==> src/rtl/sup_counter_sched.sv <==
// Round-robin scheduler sharing one signed, range-guarded up/down counter among N_REQ requesters.
// Each operation is granted in IDLE, executed in EXEC and reported in RESP; the companion checker guards invariants.
module sup_counter_sched #(
  parameter int N_REQ = 4,
  parameter int WIDTH = 8,
  parameter int LIMIT = 127,
  localparam int IDW  = (N_REQ > 1) ? $clog2(N_REQ) : 1
) (
  input  logic                   clk,
  input  logic                   rst,
  input  logic [N_REQ-1:0]       req,
  input  logic [2*N_REQ-1:0]     op,
  input  logic [WIDTH*N_REQ-1:0] opnd,
  output logic [N_REQ-1:0]       gnt,
  output logic                   busy,
  output logic [WIDTH-1:0]       q,
  output logic                   done,
  output logic [IDW-1:0]         done_id,
  output logic                   rej,
  output logic [7:0]             rej_cnt
);

  localparam logic [1:0] S_IDLE = 2'd0;
  localparam logic [1:0] S_EXEC = 2'd1;
  localparam logic [1:0] S_RESP = 2'd2;

  localparam logic [1:0] OP_NOP  = 2'b00;
  localparam logic [1:0] OP_UP   = 2'b01;
  localparam logic [1:0] OP_DOWN = 2'b10;
  localparam logic [1:0] OP_LOAD = 2'b11;

  // Range bounds carried in the two-bit-wider candidate domain so overflow never wraps.
  localparam logic signed [WIDTH+1:0] LIM_P = (WIDTH+2)'(LIMIT);
  localparam logic signed [WIDTH+1:0] LIM_N = -LIM_P;

  logic [1:0]       state_q, state_d;
  logic [IDW-1:0]   ptr_q, ptr_d;
  logic [IDW-1:0]   id_q, id_d;
  logic [1:0]       op_q, op_d;
  logic [WIDTH-1:0] opnd_q, opnd_d;
  logic [N_REQ-1:0] gnt_q, gnt_d;
  logic [WIDTH-1:0] cnt_q, cnt_d;
  logic             done_q, done_d;
  logic [IDW-1:0]   done_id_q, done_id_d;
  logic             rej_q, rej_d;
  logic [7:0]       rej_cnt_q, rej_cnt_d;

  logic                    win_found_s;
  logic [IDW-1:0]          win_id_s;
  logic [IDW-1:0]          cand_id_s;
  logic [1:0]              win_op_s;
  logic [WIDTH-1:0]        win_opnd_s;
  logic [IDW-1:0]          ptr_next_s;
  logic signed [WIDTH+1:0] q_ext_s;
  logic signed [WIDTH+1:0] d_ext_s;
  logic signed [WIDTH+1:0] cand_s;
  logic                    in_range_s;

  // Cyclic search for the first pending requester at or after the pointer.
  always_comb begin
    win_found_s = 1'b0;
    win_id_s    = '0;
    cand_id_s   = '0;
    for (int k = 0; k < N_REQ; k++) begin
      cand_id_s = IDW'((int'(ptr_q) + k) % N_REQ);
      if (!win_found_s && req[cand_id_s]) begin
        win_found_s = 1'b1;
        win_id_s    = cand_id_s;
      end else begin
        win_found_s = win_found_s;
      end
    end
  end

  // Pick the winner's opcode/operand slices and the pointer value that follows it.
  always_comb begin
    win_op_s   = OP_NOP;
    win_opnd_s = '0;
    for (int k = 0; k < N_REQ; k++) begin
      if (IDW'(k) == win_id_s) begin
        win_op_s   = op[2*k +: 2];
        win_opnd_s = opnd[WIDTH*k +: WIDTH];
      end else begin
        win_op_s   = win_op_s;
      end
    end
    if (win_id_s == IDW'(N_REQ - 1)) begin
      ptr_next_s = '0;
    end else begin
      ptr_next_s = win_id_s + IDW'(1);
    end
  end

  // Candidate result in WIDTH+2 bits, then the symmetric range check.
  always_comb begin
    q_ext_s = {{2{cnt_q[WIDTH-1]}}, cnt_q};
    d_ext_s = {{2{opnd_q[WIDTH-1]}}, opnd_q};
    case (op_q)
      OP_UP:   cand_s = q_ext_s + d_ext_s;
      OP_DOWN: cand_s = q_ext_s - d_ext_s;
      OP_LOAD: cand_s = d_ext_s;
      default: cand_s = q_ext_s;
    endcase
    in_range_s = (cand_s <= LIM_P) && (cand_s >= LIM_N);
  end

  // Scheduler FSM next-state and output-register next values.
  always_comb begin
    state_d   = state_q;
    ptr_d     = ptr_q;
    id_d      = id_q;
    op_d      = op_q;
    opnd_d    = opnd_q;
    gnt_d     = '0;
    cnt_d     = cnt_q;
    done_d    = 1'b0;
    done_id_d = done_id_q;
    rej_d     = rej_q;
    rej_cnt_d = rej_cnt_q;
    case (state_q)
      S_IDLE: begin
        if (win_found_s) begin
          state_d = S_EXEC;
          gnt_d   = N_REQ'(1) << win_id_s;
          id_d    = win_id_s;
          op_d    = win_op_s;
          opnd_d  = win_opnd_s;
          ptr_d   = ptr_next_s;
        end else begin
          state_d = S_IDLE;
        end
      end
      S_EXEC: begin
        if (op_q == OP_NOP) begin
          rej_d = 1'b0;
        end else if (in_range_s) begin
          cnt_d = cand_s[WIDTH-1:0];
          rej_d = 1'b0;
        end else begin
          rej_d = 1'b1;
        end
        done_d    = 1'b1;
        done_id_d = id_q;
        state_d   = S_RESP;
      end
      S_RESP: begin
        if (rej_q && (rej_cnt_q != 8'hFF)) begin
          rej_cnt_d = rej_cnt_q + 8'd1;
        end else begin
          rej_cnt_d = rej_cnt_q;
        end
        state_d = S_IDLE;
      end
      default: begin
        state_d = S_IDLE;
      end
    endcase
  end

  // State and output registers; reset discards any operation in flight.
  always_ff @(posedge clk or negedge rst) begin
    if (!rst) begin
      state_q   <= S_IDLE;
      ptr_q     <= '0;
      id_q      <= '0;
      op_q      <= OP_NOP;
      opnd_q    <= '0;
      gnt_q     <= '0;
      cnt_q     <= '0;
      done_q    <= 1'b0;
      done_id_q <= '0;
      rej_q     <= 1'b0;
      rej_cnt_q <= 8'd0;
    end else begin
      state_q   <= state_d;
      ptr_q     <= ptr_d;
      id_q      <= id_d;
      op_q      <= op_d;
      opnd_q    <= opnd_d;
      gnt_q     <= gnt_d;
      cnt_q     <= cnt_d;
      done_q    <= done_d;
      done_id_q <= done_id_d;
      rej_q     <= rej_d;
      rej_cnt_q <= rej_cnt_d;
    end
  end

  assign gnt     = gnt_q;
  assign busy    = (state_q != S_IDLE);
  assign q       = cnt_q;
  assign done    = done_q;
  assign done_id = done_id_q;
  assign rej     = rej_q;
  assign rej_cnt = rej_cnt_q;

  sup_counter_sched_chk #(
    .N_REQ (N_REQ),
    .WIDTH (WIDTH),
    .LIMIT (LIMIT)
  ) u_chk (
    .clk  (clk),
    .rst  (rst),
    .gnt  (gnt_q),
    .busy (busy),
    .done (done_q),
    .q    (cnt_q)
  );

endmodule

// Invariant checker: grant is at most one-hot, done never overlaps a grant, counter stays in range.
module sup_counter_sched_chk #(
  parameter int N_REQ = 4,
  parameter int WIDTH = 8,
  parameter int LIMIT = 127
) (
  input logic             clk,
  input logic             rst,
  input logic [N_REQ-1:0] gnt,
  input logic             busy,
  input logic             done,
  input logic [WIDTH-1:0] q
);

  localparam logic signed [WIDTH+1:0] LIM_P = (WIDTH+2)'(LIMIT);
  localparam logic signed [WIDTH+1:0] LIM_N = -LIM_P;

  logic signed [WIDTH+1:0] q_ext_s;

  assign q_ext_s = {{2{q[WIDTH-1]}}, q};

  // Sampled every active edge outside reset.
  always @(posedge clk) begin
    if (rst) begin
      a_gnt_onehot: assert ($onehot0(gnt));
      a_done_no_gnt: assert (!(done && (gnt != '0)));
      a_done_busy: assert (!done || busy);
      a_q_range: assert ((q_ext_s <= LIM_P) && (q_ext_s >= LIM_N));
    end
  end

endmodule

==> config.mk <==
export PLATFORM = ihp-sg13g2
export DESIGN_NAME = sup_counter_sched
export DESIGN_NICKNAME = d
export VERILOG_FILES = /design/src/rtl/sup_counter_sched.sv
export SDC_FILE = /design/constraint.sdc
export NUM_CORES = 1
export LEC_CHECK = 0
export ABC_AREA = 1
export BUFFER_PORTS_ARGS = -buffer_cell sg13g2_buf_4
export CORE_MARGIN = 30
export CORE_UTILIZATION = 51
export DETAILED_ROUTE_END_ITERATION = 7
export GPL_ROUTABILITY_DRIVEN = 0
export PLACE_DENSITY = 0.78
export SKIP_LAST_GASP = 1
export SLEW_MARGIN = 5
export SYNTH_ARGS = -nofsm -noshare
export SYNTH_HDL_FRONTEND = slang
export SYNTH_SLANG_ARGS = --single-unit
export TNS_END_PERCENT = 30
==> constraint.sdc <==
create_clock -name clk -period 2.1 [get_ports clk]
set_input_delay 0.42 -clock clk [delete_from_list [all_inputs] [get_ports clk]]
set_output_delay 0.42 -clock clk [all_outputs]
set_load 0.02 [all_outputs]
### After elaboration in Yosys (flattened, before gate mapping)

Cells that the tools add are included.
Widths: inputs -> output; s select.

| storage, ports and cells | value |
|---|---|
| input port bits | 46 |
| logic and storage cells | 84 |
| flip-flop bits (word level) | 40 |
| output and inout port bits | 25 |

| cells by class | value |
|---|---|
| bitwise gates (word level) | 1 |
| equal/unequal tests | 10 |
| multiplexer cells | 33 |
| order comparisons | 6 |
| shift-type cells | 1 |
| add/sub/neg operators | 7 |
| reduce and logical (&&, ||, !) cells | 15 |

Operators with widths:

| operator | count |
|---|---|
| $mux 8 | 4 |
| $pmux 10 s3 | 1 |
| $mux 2 | 9 |
| $lt 2x3->1 const B | 4 |
| $mux 1 | 12 |
| $ge 10x8->1 const B | 1 |
| $le 10x8->1 const B | 1 |
| $add 8x8->9 | 1 |
| $sub 8x8->9 | 1 |
| $add 8x1->8 const B | 1 |
| $bmux 1 s2 | 4 |
| $eq 2x2->1 const B | 4 |
| $mux 4 | 2 |
| $ne 8x8->1 const B | 1 |
| $logic_not 2->1 | 3 |
| $logic_and 1x1->1 | 5 |
| $add 2x1->2 const B | 2 |
| $add 2x2->2 const B | 2 |
| $eq 2x1->1 const B | 2 |
| $eq 2x2->1 const A | 2 |
| $pmux 2 s2 | 1 |
| $reduce_and 2->1 | 2 |
| $shl 1x2->4 const A | 1 |
| $logic_not 1->1 | 3 |
| 4 further kinds | 4 |

### Logic depth before layout (Yosys ltp)

Gate-level depths: netlist of run 1.

| logic depth | value |
|---|---|
| depth in word-level cells | 17 |
| depth in mapped cells | 25 |
| mapped depth without buffers | 25 |

### Worst setup path after synthesis of run 1

No wires, ideal clock.

| path | value |
|---|---|
| path kind | reg2reg |
| from | register op_q[0] |
| to | register cnt_q[7] (netlist: q[7]) |
| stages on the path, launching flop included | 24 |
| required time | 1,980 ps |
| slack | 302 ps |
| clock period less this slack | 1,798 ps |
| path buffers | 0 |
| setup time | 120 ps |
| data arrival time | 1,678 ps |
| path through | dfrbpq_1 > inv_4 > nand2_2 > nand3_1 > nand2_2 > xor2_1 > o21ai_1 > nand2_2 > nand2_2 > nand2_2 > nand2_2 > nand2_2 > nand2_2 > nand2_2 > nand2_1 > nand2_2 > nand3_1 > and2_2 > nor2_2 > nand2_2 > nand2_2 > nand2_2 > nand2_1 > nand2_1 |

| between the ends | value |
|---|---|
| longest elaborated chain between the ends | 5 |
| elaborated cells between the ends (all ways) | 10 |
| classes of those cells | 2 x order compare; 3 x eq/ne; 1 x mux; 1 x bitwise; 3 x reduce/logical |

Ends and longest elaborated chain:

| what | line | text |
|---|---|---|
| from (decl) | 39 | `logic [1:0] op_q, op_d;` |
| from (signal assigned) | 178 | `op_q <= op_d;` |
| $eq 2x2->1 or $eq 2x1->1 (tied branches) | 98 | `case (op_q)` |
| $pmux 10 s3 | 98 |  |
| $le 10x8->1 or $ge 10x8->1 (tied branches) | 104 | `in_range_s = (cand_s <= LIM_P) && (cand_s >= LIM_N);` |
| $logic_and 1x1->1 | 104 |  |
| $reduce_and 3->1 (no source line) | n/a |  |
| to (signal assigned) | 181 | `cnt_q <= cnt_d;` |
| to (decl) | 42 | `logic [WIDTH-1:0] cnt_q, cnt_d;` |

Parallel ways exist; a longest one is shown, timed or not.
A chain may end at the register's enable or synchronous reset.

### Final worst setup path of run 1

| path | value |
|---|---|
| from | register opnd_q[1] |
| to | register cnt_q[5] (netlist: q[5]) |

| between the ends | value |
|---|---|
| longest elaborated chain between the ends | 5 |
| elaborated cells between the ends (all ways) | 7 |
| classes of those cells | 2 x add/sub; 2 x order compare; 1 x mux; 2 x reduce/logical |

Ends and longest elaborated chain:

| what | line | text |
|---|---|---|
| from (decl) | 40 | `logic [WIDTH-1:0] opnd_q, opnd_d;` |
| from (signal assigned) | 179 | `opnd_q <= opnd_d;` |
| $sub 8x8->9 or $add 8x8->9 (tied branches) | 100, 99 |  |
| $pmux 10 s3 * | 98 |  |
| $le 10x8->1 or $ge 10x8->1 (tied branches) | 104 |  |
| $logic_and 1x1->1 | 104 |  |
| $reduce_and 3->1 (no source line) | n/a |  |

Mark *: on every way between the ends. The rest lies on a longest branch, timed or not.

==> impl_metrics.csv, run 1 <==
group,metric,value,unit
timing,maxSlewHeadroom,0.901,
route,postRouteAntennaNets,0,
final_layout,syn2layout_area_growth,31.2,%
yosys,synth_comb_area_leader,"simple AND/OR/NAND/NOR gates",
clock_network,hold_buffers,0,
route,vias,2344,
final_layout,diodes,0,
yosys,yosys_most_used_dff,"dfrbpq_1",
final_layout,multiInputGateArea,2280,um2
floorplanning,dieWidth,153,um
yosys,yosysTopAreaCell,"dfrbpq_1",
global_route,grt_max_degree,9,
yosys,synth-seq-cells,39,
global_route,grt_use_total,0.0583,
global_route,grt_overflow_total,0,
final_layout,regArea,1920,um2
timing,setup_viol,0,
job,max_cap_viol_count,0,
setup_path,crit_arrival,2.06,ns
clock_network,clkLatencyLatePin,0.22,ns
timing,rsz0062_at_grt,"yes",
yosys,synth-simple-area-share,0.268,
timing,clock_skew,0.00967,ns
setup_path,rr_worst_depth,17,
floorplanning,die_h,153,um
setup_path,critPathLaunchType,"register",
clock_network,cts_tree,"built",
yosys,syn_nets,355,
timing,period_needed,1.96,ns
route,post_drt_wl_per_cell,24.1,um
clock_network,root_buffer,"buf_4",
route,viasPerCell,5.69,
global_route,grt_pass1_vias,2410,
final_layout,layout.nets,459,
global_route,grt_pass1_wl,15500,um
floorplanning,start_util,0.524,
timing,finalCritPeriodShare,0.932,
yosys,synth_area,4400,um2
clock_network,cts_max_path_buffers,2,
placement,dpl_cell_area,5560,um2
yosys,synthXorXnorAreaFrac,0.0693,
clock_network,htree_levels,3,
setup_path,path_class,"register to register",
yosys,ys_types,27,
clock_network,path_clk_slew,0.04,ns
route,wirelength,9930,um
floorplanning,num_rows,24,
floorplanning,nWellTaps,0,
timing,worst_pin_slew,0.249,ns
setup_path,worstPathRequired,2.20,ns
floorplanning,io_pins,71,
floorplanning,core_area,8400,um2
timing,fmax,511,MHz
placement,place_hpwl,8390,um
timing,finalHoldViolCount,0,
yosys,syn_area_per_cell,14.2,um2
worst_hold_path,hp-class,"register to register",
worst_hold_path,holdPathStages,1,
yosys,syn_inst,309,
yosys,synthTopCellsByArea,"dfrbpq_1 43%, nand2_1 7.8%, nand3_1 4.5%",
yosys,synth_top_area_frac,0.434,
placement,io_buffers,70,
yosys,synth_compound_area_frac,0.164,
floorplanning,die_area,23400,um2
final_layout,drive_gt1_frac,0.286,
final_layout,fillCellCount,441,
timing,drv_fanout,0,
route,drc,0,
global_route,grt_antenna_before_repair,0,
clock_network,clock_sinks,39,
setup_path,crit_fanout,8,
route,drtIter0Drc,122,
route,first_pass_iters,4,
timing,whs,0.303,ns
yosys,ys_warn_count,1,
yosys,synthMuxAreaShare,0.0124,
yosys,seq_area_frac_synth,0.434,
run_status,outcome,"finished, final reports clean",
setup_path,endpoint_kind,"register",
timing,drv_slew,0,
clock_network,cts_made_buffers,9,
final_layout,fin_area,5770,um2
kinds of logic after synthesis:
group,Yosys count
multiplexers,3
AND/OR/NAND/NOR,139
flip-flops,39
AO/OA/AOI/OAI,68
buffers and inverters,39
XOR/XNOR,21
cells in the final DEF (no fill, tap or decap):
| cell | count |
|---|---|
| a21o_1 | 3 |
| a21oi_1 | 15 |
| a21oi_2 | 2 |
| a221oi_1 | 9 |
| a22oi_1 | 18 |
| and2_2 | 1 |
| and3_1 | 1 |
| buf_1 | 23 |
| buf_2 | 3 |
| buf_4 | 79 |
| buf_8 | 1 |
| dfrbpq_1 | 36 |
| dfrbpq_2 | 3 |
| inv_1 | 31 |
| inv_2 | 4 |
| inv_4 | 1 |
| mux2_1 | 3 |
| nand2_1 | 42 |
| nand2_2 | 20 |
| nand2b_1 | 5 |
| nand3_1 | 22 |
| nand4_1 | 1 |
| nor2_1 | 25 |
| nor2_2 | 2 |
| nor2b_1 | 14 |
| nor3_1 | 3 |
| nor3_2 | 2 |
| nor4_1 | 1 |
| o21ai_1 | 21 |
| xnor2_1 | 13 |
| xor2_1 | 8 |
stage by stage:
step	utilization	setup slack, ns	cells	TNS, ns
2_1_floorplan	-	0.302	309	0
3_3_place_gp	0.661	0.194	398	0
3_5_place_dp	0.661	0.116	398	0
4_1_cts	0.678	0.0948	408	0
5_1_grt	0.687	-0.0358	412	-0.238
6_report	0.687	0.142	412	0
layer usage:
metal / wire length [um] / vias up / track usage
Metal1: - / 1283 / -
Metal2: 5420 / 1038 / 0.145
Metal3: 4370 / 21 / 0.0940
Metal4: 134 / 2 / 0
Metal5: 8 / - / 0
critical path: stages, from the launching register on:
cell,delay (ns)
dfrbpq_1,0.20
inv_2,0.07
nand4_1,0.16
o21ai_1,0.17
o21ai_1,0.09
o21ai_1,0.17
xnor2_1,0.16
xnor2_1,0.13
inv_1,0.06
nand2_2,0.04
nand3_1,0.06
and2_2,0.11
nor2_2,0.05
nand2_2,0.06
nand2_2,0.07
nand2_2,0.13
nand2_1,0.06
nand2_1,0.05
cell type report:
class / count / area share
timing repair buffer: 97 / 0.214
sequential: 39 / 0.332
clock buffer: 9 / 0.0226
clock inverter: 1 / 0.000943
inverter: 35 / 0.0352
multi-input combinational: 231 / 0.395
sequential cells by signal, indices dropped and copies added, names as in the netlist:
name and cells:
id_q 2, gnt 4, state_q 1, ptr_q 2, op_q 2, q 8
done_id 2, done 1, opnd_q 8, rej 1, rej_cnt 8
Yosys cell counts (2+ instances only):
cell type,instances
a21o_1,3
a21oi_1,15
a21oi_2,2
a221oi_1,9
a22oi_1,18
buf_1,4
dfrbpq_1,39
inv_1,30
inv_2,4
mux2_1,3
nand2_1,47
nand2_2,15
nand2b_1,5
nand3_1,22
nor2_1,25
nor2_2,2
nor2b_1,14
nor3_1,4
o21ai_1,21
xnor2_1,13
xor2_1,8
path summary, 6_finish.rpt:
| path | from | to | slack [ns] |
|---|---|---|---|
| worst max-delay path | opnd_q[1] | q[5] | 0.14 |
| worst min-delay path | rej_cnt[3] | rej_cnt[3] | 0.30 |
| worst max register to register | opnd_q[1] | q[5] | 0.14 |
| worst min register to register | rej_cnt[3] | rej_cnt[3] | 0.30 |
| max in group asynchronous | rst | rej_cnt[0] | 1.17 |
| min in group asynchronous | rst | gnt[3] | 0.42 |
timing repair:
item / CTS / global route
resized for setup: 0 / 11
setup buffers: 0 / 4
setup endpoints to repair: 0 / 8
hold endpoints to repair: 0 / 0
Power of run 1 is not shown: default switching activity piles up to over one toggle a cycle in this logic, so the estimate is an artifact.
==> run 2: changes to the inputs <==
Settings changed: ABC_AREA 1 to default, PLACE_DENSITY 0.78 to 0.76.
==> run 2 against run 1 <==
The flow now finishes with violations (negative setup slack). Core utilization up 2.2 points. Non-clock buffer count grew 65. Sequential share of layout area decreased by 5.9 points. Wire length up 29%. Critical path depth down 2. Final area up 22%. Die area rose by 11%. Maximum frequency down 13%. First-iteration DRC count rose by 53%. Clock-buffer cell count unchanged.
==> impl_metrics.csv, run 2 <==
group,metric,value,unit
worst_hold_path,hp-start,"rej_cnt[5]",
route,first_pass_iters,4,
timing,rsz0062_at_grt,"yes",
setup_path,crit_chain,"nor3_2 -> buf_2 -> a21oi_2 -> xnor2_1 -> buf_2 -> nand2_2 -> a221oi_1 -> buf_2 -> and4_1 -> nor4_2 -> o21ai_1 -> a22oi_1 -> o21ai_1 -> buf_4 -> mux2_1",
clock_network,path_clk_slew,0.04,ns
timing,drv_fanout,0,
final_layout,fin_area,7020,um2
timing,finalCritPeriodShare,1.07,
route,post_drt_wl_per_cell,25.5,um
yosys,synth-seq-cells,39,
setup_path,max_stage_delay,0.20,ns
global_route,grt_pass1_wl,19900,um
final_layout,layout.nets,550,
setup_path,critPathLaunchType,"register",
route,wirelength,12800,um
floorplanning,core_area,9910,um2
clock_network,clkLatencyLatePin,0.23,ns
global_route,grt_antenna_before_repair,0,
clock_network,cts_made_buffers,9,
floorplanning,dieWidth,161,um
setup_path,path_class,"register to register",
worst_hold_path,hold_path_end,"rej_cnt[5]",
global_route,grt_pass1_vias,3065,
clock_network,hold_buffers,0,
setup_path,endpoint_kind,"register",
floorplanning,num_rows,26,
placement,io_buffers,70,
global_route,grt_overflow_total,0,
final_layout,syn2layout_area_growth,34.3,%
yosys,synth_most_common_cell,"dfrbpq_1",
placement,dpl_cell_area,6670,um2
job,max_cap_viol_count,0,
yosys,yosys_most_used_dff,"dfrbpq_1",
global_route,grt_use_total,0.0667,
floorplanning,die_h,161,um
yosys,ys_warn_count,1,
timing,fmax,444,MHz
setup_path,rr_worst_depth,15,
clock_network,cts_max_path_buffers,2,
yosys,ys_types,31,
setup_path,cpMostUsedCell,"buf_2",
timing,period_needed,2.25,ns
final_layout,drive_gt1_frac,0.215,
clock_network,htree_levels,3,
timing,setup_ws,-0.152,ns
timing,drv_slew,0,
yosys,yosysTopAreaCell,"dfrbpq_1",
timing,clock_skew,0.0117,ns
setup_path,crit_arrival,2.36,ns
yosys,syn_nets,397,
floorplanning,start_util,0.528,
setup_path,r2r_end,"q[4]",
setup_path,r2r_slack,-0.15,ns
clock_network,cts_tree,"built",
route,viasPerCell,6.00,
yosys,synth_top_area_frac,0.365,
clock_network,clock_sinks,39,
timing,finalHoldViolCount,0,
timing,setup_viol,9,
route,drtIter0Drc,187,
floorplanning,io_pins,71,
run_status,violations,"negative setup slack",
route,postRouteAntennaNets,0,
yosys,seq_area_frac_synth,0.365,
route,vias,3017,
setup_path,r2r-start,"opnd_q[1]",
clock_network,root_buffer,"buf_4",
final_layout,diodes,0,
yosys,syn_area_per_cell,14.9,um2
yosys,synth_common_cells,"39 x dfrbpq_1, 36 x nand2_1, 36 x nor2_1, 36 x o21ai_1, 29 x a21oi_1",
timing,worst_pin_slew,0.441,ns
floorplanning,nWellTaps,0,
global_route,grt_max_degree,9,
setup_path,worstPathRequired,2.21,ns
yosys,synth_area,5230,um2
floorplanning,die_area,26000,um2
placement,place_hpwl,10400,um
route,drc,0,
timing,maxSlewHeadroom,0.824,
setup_path,slowest_stage,"dfrbpq_2",
worst_hold_path,hp-class,"register to register",
setup_path,crit_fanout,6,
run_status,outcome,"complete, but fails checks",
yosys,synthTopCellsByArea,"dfrbpq_1 37%, mux4_1 7.3%, mux2_1 6.2%",
final_layout,final_common_cell,"buf_4",
final_layout,layout_common_cells,"80 x buf_4, 78 x buf_1, 37 x dfrbpq_1",
worst_hold_path,holdPathStages,1,
yosys,syn_inst,351,
[run 2: cell count changes after synthesis, sizes merged, moves of 8 or more]
cell	before	now
nand2	62	36
nand3	22	14
inv	35	14
mux4	0	10
nor2	27	36
and2	1	9
o21ai	21	36
a21oi	17	30
buf	4	20
mux2	3	18
a22oi	18	8
[run 2: worst max path at each step]
stage          startpoint    to  slack (ns)  cells after the start
6_report        opnd_q[1]  q[4]       -0.15                     15
5_1_grt         opnd_q[1]  q[4]       -0.34                     15
4_1_cts         opnd_q[0]  q[4]       -0.09                     15
3_5_place_dp    opnd_q[0]  q[4]       -0.20                     15
3_3_place_gp    opnd_q[1]  q[6]       -0.14                     15
2_1_floorplan   opnd_q[0]  q[4]       -0.07                     15
[run 2: cells by family after synthesis]
logic type	count (synthesis)	share of synthesized area
DFF	39	0.365
xor gates and xnor gates	13	0.0361
muxes	28	0.135
AOI/OAI and AO/OA	85	0.161
buffers and inverters	34	0.0479
and+or+nand+nor	152	0.254
[run 2: repair_timing]
| item | in CTS | in global routing |
|---|---|---|
| resized for setup | 14 | 5 |
| pin swaps | 9 | 13 |
| endpoints found under the setup margin | 9 | 9 |
| setup buffers | 13 | 2 |
[run 2: per-stage QoR]
| stage | setup TNS [ns] | utilization | setup WS [ns] | cells | hold slack [ns] |
|---|---|---|---|---|---|
| 4_1_cts | -0.656 | 0.703 | -0.0883 | 501 | 0.299 |
| 3_3_place_gp | -0.944 | 0.673 | -0.144 | 479 | 0.282 |
| 2_1_floorplan | -0.442 | - | -0.0739 | 351 | 0.270 |
| 6_report | -1.22 | 0.709 | -0.152 | 503 | 0.299 |
| 5_1_grt | -2.85 | 0.709 | -0.336 | 503 | 0.323 |
| 3_5_place_dp | -1.58 | 0.673 | -0.199 | 479 | 0.288 |
[run 2: metal layers]
metal   track usage  up-vias  routed length (um)
Metal1            -     1594                   -
Metal2        0.158     1345                6320
Metal3        0.113       75                6040
Metal4     0.000692        3                 425
Metal5            0        -                  16
[run 2: worst max-delay path: cells and delay by family (launching register included)]
kind | cells | cell delay [ns]
compound gates | 5 | 0.62
xor+xnor | 1 | 0.13
buf+inv | 4 | 0.55
flops | 1 | 0.20
mux | 1 | 0.16
simple gates | 4 | 0.46
[run 2: final cells by class]
cell class	instances	area, um2
multi-input cells	278	3140
fillers	474	2880
flip-flops and latches	39	1910
repair buffers	162	1760
clock buffers	9	131
inverters	14	76.2
clock inverters	1	5.44
Power of run 2 is left out for the same reason.
==> run 3: changes to the inputs <==
Settings changed: TNS_END_PERCENT 30 to default.
==> run 3 against run 2 <==
The run still ends with negative setup slack unresolved. Sequential share of layout area decreased by 0.11 points. Die area unchanged. Core utilization increased by 0.35 points. Global-route usage about the same. Sequential cell count unchanged. Non-clock buffer count increased by 6. Hold slack about the same. Register-to-register slack about the same. First-iteration DRC count increased by 7.5%. Critical path type unchanged.
==> impl_metrics.csv, run 3 (same netlist as run 2, synthesis figures left out) <==
group,metric,value,unit
floorplanning,die_h,161,um
global_route,grt_use_total,0.0671,
setup_path,crit_fanout,6,
timing,period_needed,2.25,ns
timing,drv_fanout,0,
clock_network,clock_sinks,39,
clock_network,cts_max_path_buffers,2,
timing,clock_skew,0.00971,ns
global_route,grt_antenna_before_repair,0,
placement,post-place-ws,-0.199,ns
timing,maxSlewHeadroom,0.824,
route,wl_metal3,6120,um
route,wl_metal4,382,um
timing,worst_pin_slew,0.441,ns
run_status,outcome,"complete, but fails checks",
clock_network,htree_levels,3,
clock_network,cts_made_buffers,9,
worst_hold_path,hp-class,"register to register",
final_layout,syn2layout_area_growth,34.9,%
route,wl_metal2,6410,um
timing,finalCritPeriodShare,1.07,
global_route,grt_max_degree,9,
floorplanning,nWellTaps,0,
timing,setup_ws,-0.148,ns
route,drtIter0Drc,201,
global_route,grt_pass1_vias,3063,
setup_path,path_class,"register to register",
final_layout,diodes,0,
timing,rsz0062_at_grt,"yes",
timing,finalHoldViolCount,0,
route,vias,3093,
global_route,grt_pass1_wl,20000,um
route,post_drt_wl_per_cell,25.4,um
clock_network,cts_tree,"built",
setup_path,worstPathRequired,2.21,ns
clock_network,clkLatencyLatePin,0.24,ns
final_layout,multiInputGateArea,3150,um2
final_layout,layout.nets,556,
floorplanning,die_area,26000,um2
setup_path,endpoint_kind,"register",
route,viasPerCell,6.08,
route,postRouteAntennaNets,0,
floorplanning,io_pins,71,
final_layout,drive_gt1_frac,0.226,
setup_path,critPathLaunchType,"register",
floorplanning,num_rows,26,
final_layout,fillCellCount,471,
floorplanning,core_area,9910,um2
clock_network,root_buffer,"buf_4",
placement,place_hpwl,10400,um
final_layout,layout_common_cells,"80 x buf_4, 80 x buf_1, 36 x o21ai_1, 36 x dfrbpq_1, 35 x nor2_1",
timing,drv_slew,0,
run_status,violations,"negative setup slack",
placement,io_buffers,70,
final_layout,regArea,1920,um2
timing,fmax,445,MHz
route,wirelength,12900,um
global_route,grt_overflow_total,0,
route,drc,0,
job,max_cap_viol_count,0,
setup_path,crit_arrival,2.36,ns
clock_network,path_clk_slew,0.04,ns
route,first_pass_iters,4,
floorplanning,start_util,0.528,
timing,setup_viol,9,
clock_network,hold_buffers,0,
floorplanning,dieWidth,161,um
[run 3: cell types whose count changed in the layout (fill, tap and decap cells not counted)]
cell / change
a21oi_1: -2
a21oi_2: +2
buf_1: +2
buf_2: +6
buf_8: -2
dfrbpq_1: -1
dfrbpq_2: +1
[run 3: path summary, 6_finish.rpt]
path | startpoint | to | slack [ns] | cells past startpoint
worst min-delay path | rej_cnt[5] | rej_cnt[5] | 0.30 | 1
min in group asynchronous | rst | rej_cnt[6] | 0.38 | 1
max in group asynchronous | rst | done_id[1] | 1.43 | 2
worst max register to register | op_q[1] | q[4] | -0.15 | 16
worst min register to register | rej_cnt[5] | rej_cnt[5] | 0.30 | 1
worst max-delay path | op_q[1] | q[4] | -0.15 | 16
[run 3: area by class of cell]
type,count,area share
sequential,39,0.272
inverter,14,0.0108
timing repair buffer,168,0.252
multi-input combinational,278,0.446
clock inverter,1,0.000771
clock buffer,9,0.0185
[run 3: worst max-delay path, cell delays in order (launching register included)]
cell and delay (ns):
dfrbpq_1 0.19, nor2b_2 0.15, buf_2 0.11, o21ai_1 0.06, nand3_1 0.07, a21oi_2 0.07
o21ai_1 0.16, buf_2 0.13, mux2_1 0.18, o21ai_1 0.09, nand4_1 0.12, buf_2 0.11
nor4_2 0.14, a22oi_1 0.13, o21ai_1 0.12, buf_4 0.14, mux2_1 0.16
[run 3: layer usage]
metal   global-route usage  vias to the layer above  share of wire
Metal5                   0                        -        0.00039
Metal3               0.113                       87           0.47
Metal1                   -                     1606              -
Metal4            0.000692                        2          0.030
Metal2               0.161                     1398           0.50
[run 3: per-stage QoR]
stage / cells / setup TNS (ns) / area [um2] / utilization / hold slack [ns]
3_3_place_gp: 479 / -0.944 / 6670 / 0.673 / 0.282
6_report: 509 / -1.13 / 7060 / 0.712 / 0.299
3_5_place_dp: 479 / -1.58 / 6670 / 0.673 / 0.288
2_1_floorplan: 351 / -0.442 / 5240 / - / 0.270
4_1_cts: 503 / -0.613 / 6990 / 0.705 / 0.299
5_1_grt: 509 / -2.65 / 7060 / 0.712 / 0.323
[run 3: what timing repair did]
item                                    4_1_cts  5_1_grt
pin swaps                                     9       20
resized for setup                            15        9
endpoints found under the setup margin        9        9
setup buffers                                15        8
cloned                                        0        0
hold endpoints to repair                      0        0
Power of run 3 is left out for the same reason.
